$ cat config.mk
export PLATFORM = ihp-sg13g2
export DESIGN_NAME = seq_ctrl
export DESIGN_NICKNAME = d
export VERILOG_FILES = /design/src/rtl/cpu_pkg.sv /design/src/rtl/seq_ctrl.sv
export SDC_FILE = /design/constraint.sdc
export NUM_CORES = 1
export LEC_CHECK = 0
export ABC_AREA = 1
export BUFFER_PORTS_ARGS = -buffer_cell sg13g2_buf_2
export CORE_AREA = 18 18 81 84
export CTS_CLUSTER_SIZE = 7
export DETAILED_ROUTE_END_ITERATION = 8
export DIE_AREA = 0 0 99 102
export GPL_ROUTABILITY_DRIVEN = 0
export SETUP_SLACK_MARGIN = 0.2
export SLEW_MARGIN = 20
export SYNTH_ARGS = -nofsm -noshare
export SYNTH_HDL_FRONTEND = slang
export SYNTH_SLANG_ARGS = --single-unit
$ cat constraint.sdc
create_clock -name pclk -period 0.8 [get_ports pclk]
set_input_delay 0.04 -clock pclk [delete_from_list [all_inputs] [get_ports pclk]]
set_output_delay 0.04 -clock pclk [all_outputs]
set_load 0.01 [all_outputs]
$ cat src/rtl/cpu_pkg.sv
// Shared definitions for the 8-bit accumulator CPU: opcodes, sequencer
// phases and default bus widths.
package cpu_pkg;

   localparam int AW_DEF = 5;
   localparam int DW_DEF = 8;

   typedef enum logic [2:0] {
      HLT = 3'd0,
      SKZ = 3'd1,
      ADD = 3'd2,
      AND = 3'd3,
      XOR = 3'd4,
      LDA = 3'd5,
      STO = 3'd6,
      JMP = 3'd7
   } opcode_e;

   typedef enum logic [3:0] {
      INST_ADDR  = 4'd0,
      INST_FETCH = 4'd1,
      INST_LOAD  = 4'd2,
      IDLE       = 4'd3,
      OP_ADDR    = 4'd4,
      OP_FETCH   = 4'd5,
      ALU_OP     = 4'd6,
      STORE      = 4'd7,
      HALTED     = 4'd8
   } state_e;

   // Opcodes that read an operand from memory and load the accumulator.
   function automatic logic is_aluop(input opcode_e op);
      return (op == ADD) || (op == AND) || (op == XOR) || (op == LDA);
   endfunction

endpackage

$ cat src/rtl/seq_ctrl.sv
// Eight-phase control sequencer: fetches an instruction into the IR,
// decodes it and strobes the PC, memory and accumulator controls.
module seq_ctrl
   import cpu_pkg::*;
#(
   parameter int AW = AW_DEF,
   parameter int DW = DW_DEF
) (
   input  logic          pclk,
   input  logic          rst,
   input  logic [DW-1:0] mem_data,
   input  logic          zero,
   output logic [AW-1:0] adir,
   output logic          ldpc,
   output logic          incpc,
   output logic          sel,
   output logic          rd,
   output logic          wr,
   output logic          ld_ir,
   output logic          ld_ac,
   output logic          data_oe,
   output logic          halt,
   output logic [2:0]    opcode
);

   state_e        state_q, state_d;
   logic [DW-1:0] ir_q, ir_d;
   opcode_e       op;

   assign op     = opcode_e'(ir_q[DW-1 -: 3]);
   assign opcode = ir_q[DW-1 -: 3];
   assign adir   = ir_q[AW-1:0];

   // State and instruction register; reset restarts the fetch and clears IR.
   always_ff @(posedge pclk) begin
      if (rst) begin
         state_q <= INST_ADDR;
         ir_q    <= '0;
      end else begin
         state_q <= state_d;
         ir_q    <= ir_d;
      end
   end

   // Phase sequencing; IR captures the bus only at the end of INST_LOAD.
   always_comb begin
      state_d = state_q;
      ir_d    = ir_q;
      case (state_q)
         INST_ADDR:  state_d = INST_FETCH;
         INST_FETCH: state_d = INST_LOAD;
         INST_LOAD: begin
            ir_d    = mem_data;
            state_d = IDLE;
         end
         IDLE:       state_d = OP_ADDR;
         OP_ADDR:    state_d = (op == HLT) ? HALTED : OP_FETCH;
         OP_FETCH:   state_d = ALU_OP;
         ALU_OP:     state_d = STORE;
         STORE:      state_d = INST_ADDR;
         HALTED:     state_d = HALTED;
         default:    state_d = INST_ADDR;
      endcase
   end

   // Output decode; while rst is high the INST_ADDR decode is forced so no
   // strobe from an interrupted instruction can reach the datapath.
   always_comb begin
      ldpc    = 1'b0;
      incpc   = 1'b0;
      sel     = 1'b0;
      rd      = 1'b0;
      wr      = 1'b0;
      ld_ir   = 1'b0;
      ld_ac   = 1'b0;
      data_oe = 1'b0;
      halt    = 1'b0;
      if (rst) begin
         sel = 1'b1;
      end else begin
         case (state_q)
            INST_ADDR: sel = 1'b1;
            INST_FETCH: begin
               sel = 1'b1;
               rd  = 1'b1;
            end
            INST_LOAD, IDLE: begin
               // ld_ir stays high through IDLE for bus timing only.
               sel   = 1'b1;
               rd    = 1'b1;
               ld_ir = 1'b1;
            end
            OP_ADDR: begin
               if (op == HLT) halt  = 1'b1;
               else           incpc = 1'b1;
            end
            OP_FETCH: rd = is_aluop(op);
            ALU_OP: begin
               // A taken SKZ skips the next word; JMP overrides the earlier +1.
               rd      = is_aluop(op);
               incpc   = (op == SKZ) && zero;
               ldpc    = (op == JMP);
               data_oe = (op == STO);
            end
            STORE: begin
               rd      = is_aluop(op);
               ld_ac   = is_aluop(op);
               wr      = (op == STO);
               data_oe = (op == STO);
            end
            HALTED:  halt = 1'b1;
            default: sel  = 1'b1;
         endcase
      end
   end

endmodule

==> results.py, run 1 <==
metrics = {
    "sta": {
        "finClkSkew_ns": 0.000651,
        "fin_crit_sh_pct": 117,
        "timing.hold.ws_ns": 0.0174,
        "setup_viol": 20,
        "final-max-slew-violation-count": 0,
        "setup_tns_ns": -1.97,
        "finalCriticalPeriod_ns": 0.938,
        "rsz0062_at_grt": "yes",
        "fin_ws_ns": -0.138,
        "relSlewSlack_pct": 93.5,
        "drv_fanout": 0,
        "fmax_ghz": 1.07,
        "hold_viol_final": 0,
        "tightestPinTransition_ns": 0.163,
    },
    "detailed_routing": {
        "num_vias": 791,
        "wl_metal2_um": 1870,
        "drt_wl_total_um": 3370,
        "metal3_length_um": 1450,
        "routed-wl-metal4_um": 51,
        "route.detailed.drc": 0,
        "dr.pass1.iters": 4,
        "drt-vias-per-instance": 4.71,
        "ant_nets": 0,
        "drt-initial-drc-count": 65,
        "routedWlPerCell_um": 20.1,
    },
    "final_layout": {
        "register_area_sq_um": 601,
        "nFillCells": 264,
        "finish.utilization_pct": 51.0,
        "final_cell_area_sq_um": 2040,
        "diodes": 0,
        "drive_above_1_share_pct": 43.5,
        "multi_input_area_sq_um": 666,
        "syn_to_final_growth_pct": 58.7,
        "nNetsFinal": 181,
        "instances_no_fill": 168,
    },
    "floorplanning": {
        "die_area_sq_um": 10100,
        "coreArea_sq_um": 4010,
        "fp.dieW_um": 99,
        "std_cell_rows": 17,
        "num_tap_cells": 0,
        "io_pins": 28,
        "die_h_um": 102,
        "start_util_pct": 32.1,
    },
    "worst_setup_path": {
        "worst-r2r-cell-count": 9,
        "worst-setup-path-type": "reg2out",
        "worst_setup_path_start_kind": "register",
        "cp.arrival_ns": 0.90,
        "rrSetupSlack_ns": -0.12,
        "critPathRequiredTime_ns": 0.76,
        "path_max_fanout": 5,
        "end_kind": "output port",
        "timing.rr.end": "state_q[0]",
        "r2r_start": "state_q[0]",
    },
    "global_routing": {
        "grt_first_pass_wirelength_um": 5360,
        "antenna_found_initial": 0,
        "grt_pass1_vias": 822,
        "grt_max_degree": 9,
        "grt_usage_pct": 4.78,
        "globalRouteOverflowTotal": 0,
    },
    "yosys": {
        "synthSimpleGateAreaFrac_pct": 29.6,
        "yosysWarnings": 1,
        "synthesis.area_sq_um": 1290,
        "synthMuxAreaShare_pct": 0,
        "seq_area_frac_synth_pct": 45.6,
        "yosysUniqueCellTypes": 20,
        "synth_compound_area_share_pct": 15.5,
        "syn_inst": 93,
        "synth_comb_area_leader": "simple AND/OR/NAND/NOR gates",
        "ys_ff_latch": 12,
        "avgSynthCellArea_sq_um": 13.9,
        "synth_xor_area_share_pct": 0,
    },
    "worst_hold_path": {
        "min-delay-start": "rst",
        "hp-class": "in2reg",
        "hold_depth": 2,
        "min_to": "state_q[3]",
    },
    "clock_tree": {
        "cts_buffers": 3,
        "h-tree-depth": 1,
        "cts.sinks": 12,
        "cts-root-buf": "buf_2",
        "clock_path_buffers": 2,
        "insertion_delay_ns": 0.17,
        "clk_pin_slew_ns": 0.07,
        "cts_tree": "done",
    },
    "power": {
        "p_int_mw": 1.17,
        "irDropWorstVdd_mv": 8.16,
        "p_per_area_nw_per_um2": 755,
        "seqPwrFrac_pct": 61.5,
        "power.leakage_nw": 129,
        "pwr-share-clk_pct": 12.7,
        "switching_share_pct": 24.0,
        "pwr-share-comb_pct": 25.8,
        "p_sw_mw": 0.371,
    },
    "place": {
        "place_area_sq_um": 1700,
        "dp.cells": 136,
        "dp_hpwl_um": 2470,
        "port_buffers": 27,
    },
    "run_status": {
        "failed_checks": "setup timing",
        "status": "complete, but fails checks",
    },
    "flow_run": {
        "maxCapViolCount": 0,
    },
}
[final cells by class]
type / count / share of cell area [%]
Clock buffer: 3 / 1.33
Timing Repair Buffer: 63 / 28.0
Tie cell: 12 / 4.26
Inverter: 13 / 4.53
Multi-Input combinational cell: 65 / 32.6
Sequential cell: 12 / 29.4
[power by group through the flow]
stage	registers [mW]	logic, mW	clock network, mW
final	0.949	0.398	0.196
after global routing	0.952	0.443	0.238
after CTS	0.944	0.353	0.213
after detailed placement	0.959	0.291	0
after global placement	0.955	0.285	0
after floorplan	0.958	0.177	0
[worst max path at each step]
| stage | start | end | slack, ns | depth (start not counted) |
|---|---|---|---|---|
| 2_1_floorplan | state_q[1] | ir_q[6] | 0.06 | 6 |
| 3_3_place_gp | state_q[2] | incpc | 0.02 | 6 |
| 3_5_place_dp | ir_q[7] | wr | 0.004 | 4 |
| 4_1_cts | state_q[2] | incpc | -0.13 | 7 |
| 5_1_grt | state_q[0] | incpc | -0.22 | 6 |
| 6_report | state_q[0] | ldpc | -0.14 | 6 |
[synth_stat cells]
cell       n  area (sq um)
a21oi_1   12           109
dfrbpq_1  12           588
nand2_1   12          87.1
inv_1     11          59.9
o21ai_1   10          90.7
nor2_1     9          65.3
nor2b_1    6          54.4
nor2_2     3          32.7
nor3_1     3          27.2
inv_2      2          14.5
nand2_2    2          21.8
nand3_1    2          18.1
nor4_1     2          21.8
and2_1     1          9.07
and3_1     1          12.7
buf_4      1          14.5
buf_8      1          23.6
nand2b_1   1          9.07
nor4_2     1          21.8
tiehi      1          7.26
[state kept, by name (all words and copies together) (netlist names)]
register	flops
state_q	4
ir_q	8
[layout by cell type (no fill, tap or decap)]
cell type / count
inv_1: 9
and2_1: 1
nand2_1: 5
buf_1: 27
nor4_2: 3
and3_1: 1
nor2_1: 5
buf_8: 3
buf_4: 1
nor3_2: 2
o21ai_1: 10
nand3_1: 2
nand2_2: 9
nor2b_2: 1
tiehi: 12
nand2b_2: 1
nor2_2: 7
inv_4: 4
nor3_1: 1
nor2b_1: 5
buf_2: 35
a21oi_1: 12
dfrbpq_2: 7
dfrbpq_1: 5
[through the flow]
step / total power, mW / worst slack [ns]
finish: 1.54 / -0.138
global route: 1.63 / -0.218
CTS: 1.51 / -0.127
detailed placement: 1.25 / 0.00374
global placement: 1.24 / 0.0248
floorplan: 1.13 / 0.0638
[metal layers]
| metal | GRT usage (%) | part of all wire, % | vias to the layer above |
|---|---|---|---|
| Metal1 | - | - | 450 |
| Metal2 | 12.6 | 56 | 329 |
| Metal3 | 7.06 | 43 | 12 |
| Metal4 | 0 | 1.5 | 0 |
| Metal5 | 0 | 0 | - |
[kinds of logic (layout without fill, tap and decap cells)]
kind of cell	after synthesis	after routing
compound gates	22	22
simple gates	43	43
other cells	1	12
buf+inv	15	79
flops	12	12
[timing repair]
action                                  4_1_cts  5_1_grt
hold buffers                                  0        0
resized for setup                            12       12
pin swaps                                     5        9
setup buffers                                22        7
endpoints found under the setup margin       21       23
[worst max-delay path, stage by stage (launching register included)]
cell,delay (ns)
dfrbpq_2,0.24
buf_2,0.09
nor2_2,0.06
nand2_2,0.07
buf_1,0.08
nor4_2,0.08
buf_2,0.11
(Power assumes the default switching activity.)
==> run 2, diff against run 1 <==
--- a/config.mk
+++ b/config.mk
@@ -12,6 +12,8 @@
 export DETAILED_ROUTE_END_ITERATION = 8
 export DIE_AREA = 0 0 99 102
 export GPL_ROUTABILITY_DRIVEN = 0
+export RECOVER_POWER = 25
+export REMOVE_ABC_BUFFERS = 1
 export SETUP_SLACK_MARGIN = 0.2
 export SLEW_MARGIN = 20
 export SYNTH_ARGS = -nofsm -noshare
==> run 2 against run 1 <==
The flow still finishes with violations (setup timing). Cell area grew 0.98%. Sequential share of layout area shrank 0.37 points. Combinational power grew 9.3%. Sequential cell count is the same. Critical path depth grew 1. Clock power is essentially flat. Routed wire length grew 4.0%. Utilization grew 0.50 points. Maximum frequency shrank 0.88%. Sequential power shrank 0.8%. Non-clock buffer count grew 2. Highest routed layer unchanged.
==> results.py, run 2 (synthesis gave the netlist of run 1 again) <==
metrics = {
    "run_status": {
        "status": "complete, but fails checks",
        "failed_checks": "setup timing",
    },
    "sta": {
        "drv_fanout": 0,
        "finalCriticalPeriod_ns": 0.946,
        "relSlewSlack_pct": 92.6,
        "hold_viol_final": 0,
        "setup_viol": 12,
        "fmax_ghz": 1.06,
        "fin_ws_ns": -0.146,
        "timing.hold.ws_ns": 0.0277,
        "fin_crit_sh_pct": 118,
        "tightestPinTransition_ns": 0.186,
        "finClkSkew_ns": 0.000771,
        "final-max-slew-violation-count": 0,
        "rsz0062_at_grt": "yes",
    },
    "floorplanning": {
        "die_area_sq_um": 10100,
        "fp.dieW_um": 99,
        "std_cell_rows": 17,
        "io_pins": 28,
        "die_h_um": 102,
        "start_util_pct": 32.1,
        "coreArea_sq_um": 4010,
        "num_tap_cells": 0,
    },
    "final_layout": {
        "syn_to_final_growth_pct": 60.3,
        "final_common_cell": "buf_2",
        "drive_above_1_share_pct": 45.9,
        "instances_no_fill": 170,
        "largest_registers": "ir_q x8, state_q x4",
        "largest_reg_flops": 8,
        "diodes": 0,
        "regMostFlops": "ir_q",
        "nFillCells": 256,
        "nNetsFinal": 183,
        "mostFrequentLayoutCells": "39 x buf_2, 25 x buf_1, 12 x tiehi",
    },
    "power": {
        "power.total_mw": 1.57,
        "irDropWorstVdd_mv": 8.41,
        "power.leakage_nw": 131,
        "p_per_area_nw_per_um2": 760,
    },
    "detailed_routing": {
        "drt_wl_total_um": 3510,
        "num_vias": 844,
        "drt-vias-per-instance": 4.96,
        "drt-initial-drc-count": 64,
        "ant_nets": 0,
        "dr.pass1.iters": 4,
        "route.detailed.drc": 0,
        "routedWlPerCell_um": 20.6,
    },
    "worst_setup_path": {
        "critPathRequiredTime_ns": 0.76,
        "cp.arrival_ns": 0.91,
        "worst_setup_path_start_kind": "register",
        "rrSetupSlack_ns": -0.12,
        "path_max_fanout": 4,
        "cp_slowest_cell": "dfrbpq_2",
        "cpPeakStageDelay_ns": 0.22,
        "end_kind": "output port",
        "worst-setup-path-type": "reg2out",
        "crit_chain": "buf_2, nor2_2, nand2_2, nor2_2, nor2b_1, nor3_2, buf_2",
    },
    "global_routing": {
        "globalRouteOverflowTotal": 0,
        "grt_first_pass_wirelength_um": 5190,
        "grt_pass1_vias": 811,
        "grt_max_degree": 9,
        "grt_usage_pct": 4.75,
        "antenna_found_initial": 0,
    },
    "place": {
        "dp_hpwl_um": 2390,
        "dp.cells": 142,
        "port_buffers": 27,
    },
    "clock_tree": {
        "cts.sinks": 12,
        "cts-root-buf": "buf_2",
        "h-tree-depth": 1,
        "clock_path_buffers": 2,
        "insertion_delay_ns": 0.16,
        "cts_tree": "done",
        "cts_buffers": 3,
        "clk_pin_slew_ns": 0.07,
    },
    "flow_run": {
        "maxCapViolCount": 0,
    },
    "worst_hold_path": {
        "hp-class": "in2reg",
    },
}
[run 2: worst paths after layout]
| kind | startpoint | to | depth (start not counted) |
|---|---|---|---|
| setup / recovery | state_q[0] | incpc | 7 |
| hold / removal | rst | state_q[3] | 2 |
| setup reg to reg | state_q[0] | state_q[0] | 7 |
| hold reg to reg | ir_q[0] | ir_q[0] | 2 |
[run 2: power breakdown]
part	switching [mW]	internal (mW)
logic	0.226	0.209
registers	0.0392	0.901
clock network	0.119	0.0752
[run 2: timing repair]
item                                   CTS  global route
pin swaps                                8             8
hold buffers                             0             0
resized for setup                       28            15
endpoints found under the hold margin    0             0
setup endpoints to repair               21            23
setup buffers                           15            10
[run 2: layout make-up]
cell class	instances	area [sq um]	share of cell area [%]
multi-input cells	65	680	33.0
flip-flops and latches	12	599	29.0
repair buffers	65	593	28.7
tie cells	12	87.1	4.22
inverters	13	78.0	3.78
clock buffers	3	27.2	1.32
[run 2: worst max-delay path: cells and delay by family, from the launching register on]
family | cells | cell delay [ns]
and+or+nand+nor | 5 | 0.33
DFF | 1 | 0.22
buffers and inverters | 2 | 0.19
[run 2: through the flow]
stage / setup slack, ns / cell area, sq um / setup TNS (ns) / utilization, %
after CTS: -0.130 / 1920 / -0.961 / 48.0
final: -0.146 / 2060 / -1.19 / 51.5
after global placement: -0.0482 / 1680 / -0.0691 / 42.0
after detailed placement: -0.0446 / 1680 / -0.0876 / 42.0
after global routing: -0.233 / 2060 / -2.69 / 51.5
after floorplan: 0.0534 / 1330 / 0 / -
[run 2: routing by layer]
metal   vias up  global-route usage (%)  wire length, um
Metal5        -                       0                0
Metal4        0                   0.517              200
Metal3       27                    6.73             1390
Metal2      364                    12.4             1910
Metal1      453                       -                -
==> run 3, diff against run 2 <==
--- a/config.mk
+++ b/config.mk
@@ -5,7 +5,6 @@
 export SDC_FILE = /design/constraint.sdc
 export NUM_CORES = 1
 export LEC_CHECK = 0
-export ABC_AREA = 1
 export BUFFER_PORTS_ARGS = -buffer_cell sg13g2_buf_2
 export CORE_AREA = 18 18 81 84
 export CTS_CLUSTER_SIZE = 7
==> run 3 against run 2 <==
The run still ends with setup timing unresolved. Die area unchanged. Cell count down 10%. Maximum frequency shrank 0.25%. Clock skew up 0.0019 ns. Via count decreased by 2.5%. Critical path type is now reg2reg. Critical endpoint is now state_q[3]. Largest power group unchanged.
==> results.py, run 3 <==
metrics = {
    "clock_tree": {
        "clk_pin_slew_ns": 0.07,
        "clock_path_buffers": 2,
        "insertion_delay_ns": 0.17,
        "h-tree-depth": 1,
        "ctsHoldBuffers": 0,
        "cts.sinks": 12,
        "cts_buffers": 3,
        "cts-root-buf": "buf_2",
        "cts_tree": "done",
    },
    "sta": {
        "fmax_ghz": 1.05,
        "timing.hold.ws_ns": 0.0415,
        "setup_viol": 20,
        "finClkSkew_ns": 0.00266,
        "relSlewSlack_pct": 92.7,
        "fin_crit_sh_pct": 119,
        "final-max-slew-violation-count": 0,
        "drv_fanout": 0,
        "tightestPinTransition_ns": 0.184,
        "hold_viol_final": 0,
        "rsz0062_at_grt": "yes",
        "fin_ws_ns": -0.149,
        "finalCriticalPeriod_ns": 0.949,
    },
    "place": {
        "dp_hpwl_um": 2370,
        "port_buffers": 27,
        "place_area_sq_um": 1640,
        "pre_cts_ws_ns": -0.00819,
    },
    "floorplanning": {
        "die_area_sq_um": 10100,
        "die_h_um": 102,
        "num_tap_cells": 0,
        "io_pins": 28,
        "start_util_pct": 33.0,
        "std_cell_rows": 17,
        "coreArea_sq_um": 4010,
        "fp.dieW_um": 99,
    },
    "power": {
        "power.leakage_nw": 133,
        "irDropWorstVdd_mv": 8.64,
        "p_per_area_nw_per_um2": 680,
        "power.total_mw": 1.44,
    },
    "detailed_routing": {
        "drt-vias-per-instance": 5.38,
        "drt-initial-drc-count": 66,
        "dr.pass1.iters": 4,
        "drt_wl_total_um": 3630,
        "num_vias": 823,
        "route.detailed.drc": 0,
        "routed-wl-metal4_um": 78,
        "wl_metal2_um": 2020,
        "metal3_length_um": 1530,
        "ant_nets": 0,
        "routedWlPerCell_um": 23.7,
    },
    "yosys": {
        "synth_top_area_share_pct": 44.4,
        "synth_area_leaders": "dfrbpq_1 44%, a21oi_1 8.2%, nand3_1 6.2%",
        "seq_area_frac_synth_pct": 44.4,
        "syn_inst": 85,
        "yosysWarnings": 1,
        "ys_ff_latch": 12,
        "synthesis.area_sq_um": 1320,
        "synth_ff_type": "dfrbpq_1",
        "avgSynthCellArea_sq_um": 15.6,
        "yosysUniqueCellTypes": 24,
        "synth_top_cells_by_count": "12 x a21oi_1, 12 x dfrbpq_1, 9 x nand3_1, 9 x o21ai_1, 7 x nor2_1",
        "yosysTopAreaCell": "dfrbpq_1",
    },
    "global_routing": {
        "grt_first_pass_wirelength_um": 5210,
        "antenna_found_initial": 0,
        "grt_pass1_vias": 834,
        "globalRouteOverflowTotal": 0,
        "grt_usage_pct": 4.72,
        "grt_max_degree": 9,
    },
    "worst_hold_path": {
        "hp-class": "in2reg",
        "min_to": "ir_q[5]",
        "min-delay-start": "mem_data[5]",
        "hold_depth": 3,
    },
    "final_layout": {
        "final_cell_area_sq_um": 2110,
        "nNetsFinal": 166,
        "diodes": 0,
        "mostFrequentLayoutCells": "35 x buf_2, 19 x buf_1, 12 x tiehi",
        "largest_registers": "ir_q x8, state_q x4",
        "final_common_cell": "buf_2",
        "syn_to_final_growth_pct": 59.7,
        "drive_above_1_share_pct": 45.1,
        "largest_reg_flops": 8,
        "regMostFlops": "ir_q",
    },
    "worst_setup_path": {
        "worst-r2r-cell-count": 6,
        "path_max_fanout": 5,
        "rrSetupSlack_ns": -0.15,
        "timing.rr.end": "state_q[3]",
        "cp.arrival_ns": 1.00,
        "worst-setup-path-type": "reg2reg",
        "worst_setup_path_start_kind": "register",
        "critPathRequiredTime_ns": 0.85,
        "end_kind": "register",
        "r2r_start": "ir_q[6]",
    },
    "run_status": {
        "failed_checks": "setup timing",
        "status": "complete, but fails checks",
    },
    "flow_run": {
        "maxCapViolCount": 0,
    },
}
==> run 3: cell count changes in the layout (fill, tap and decap cells not counted), sizes merged, moves of 4 or more <==
cell / before / now
inv: 13 / 2
or2: 0 / 4
nor2b: 6 / 1
buf: 68 / 64
nor2: 12 / 8
nand2: 14 / 0
nand3: 2 / 9
==> run 3: final cells by class <==
type	count	area [sq um]
Multi-Input combinational cell	63	675
Tie cell	12	87.1
Timing Repair Buffer	61	711
Inverter	2	10.9
Fill cell	245	1900
Sequential cell	12	601
Clock buffer	3	27.2
==> run 3: logic make-up after synthesis <==
logic type,count (synthesis),share of synthesized area [%]
compound gates,22,15.4
xor+xnor,2,2.19
buf+inv,9,8.50
flops,12,44.4
other cells,1,0.549
simple gates,39,28.9
==> run 3: repair_timing <==
action,in CTS,in global routing
setup buffers,12,10
pin swaps,11,16
resized for setup,21,25
endpoints found under the setup margin,24,24
==> run 3: critical path: stages, from the launching register on <==
cell	delay [ns]
dfrbpq_2	0.22
nor3_2	0.15
nand3b_1	0.17
buf_1	0.10
buf_1	0.07
buf_1	0.07
a21oi_2	0.05
==> run 3: routing by layer <==
layer / global-route usage, % / vias up / part of all wire (%)
Metal1: - / 426 / -
Metal4: 0 / 0 / 2.1
Metal5: 0 / - / 0
Metal3: 7.47 / 24 / 42
Metal2: 11.8 / 373 / 56
==> run 3: how the worst max path moves through the flow <==
stage / from / end
3_3_place_gp: state_q[2] / wr
2_1_floorplan: state_q[2] / ir_q[0]
4_1_cts: state_q[2] / wr
3_5_place_dp: state_q[1] / ir_q[4]
6_report: ir_q[6] / state_q[3]
5_1_grt: state_q[1] / wr
==> run 3: power breakdown <==
part	internal [mW]	switching, mW
Combinational	0.190	0.167
Sequential	0.858	0.0225
Clock	0.0753	0.123
Total	1.12	0.313
==> run 3: per-stage QoR <==
step	utilization (%)	cells	setup TNS (ns)
3_3_place_gp	40.9	128	0
3_5_place_dp	40.9	128	-0.0151
5_1_grt	52.7	153	-3.13
2_1_floorplan	-	89	0
4_1_cts	45.9	143	-1.11
6_report	52.7	153	-1.82
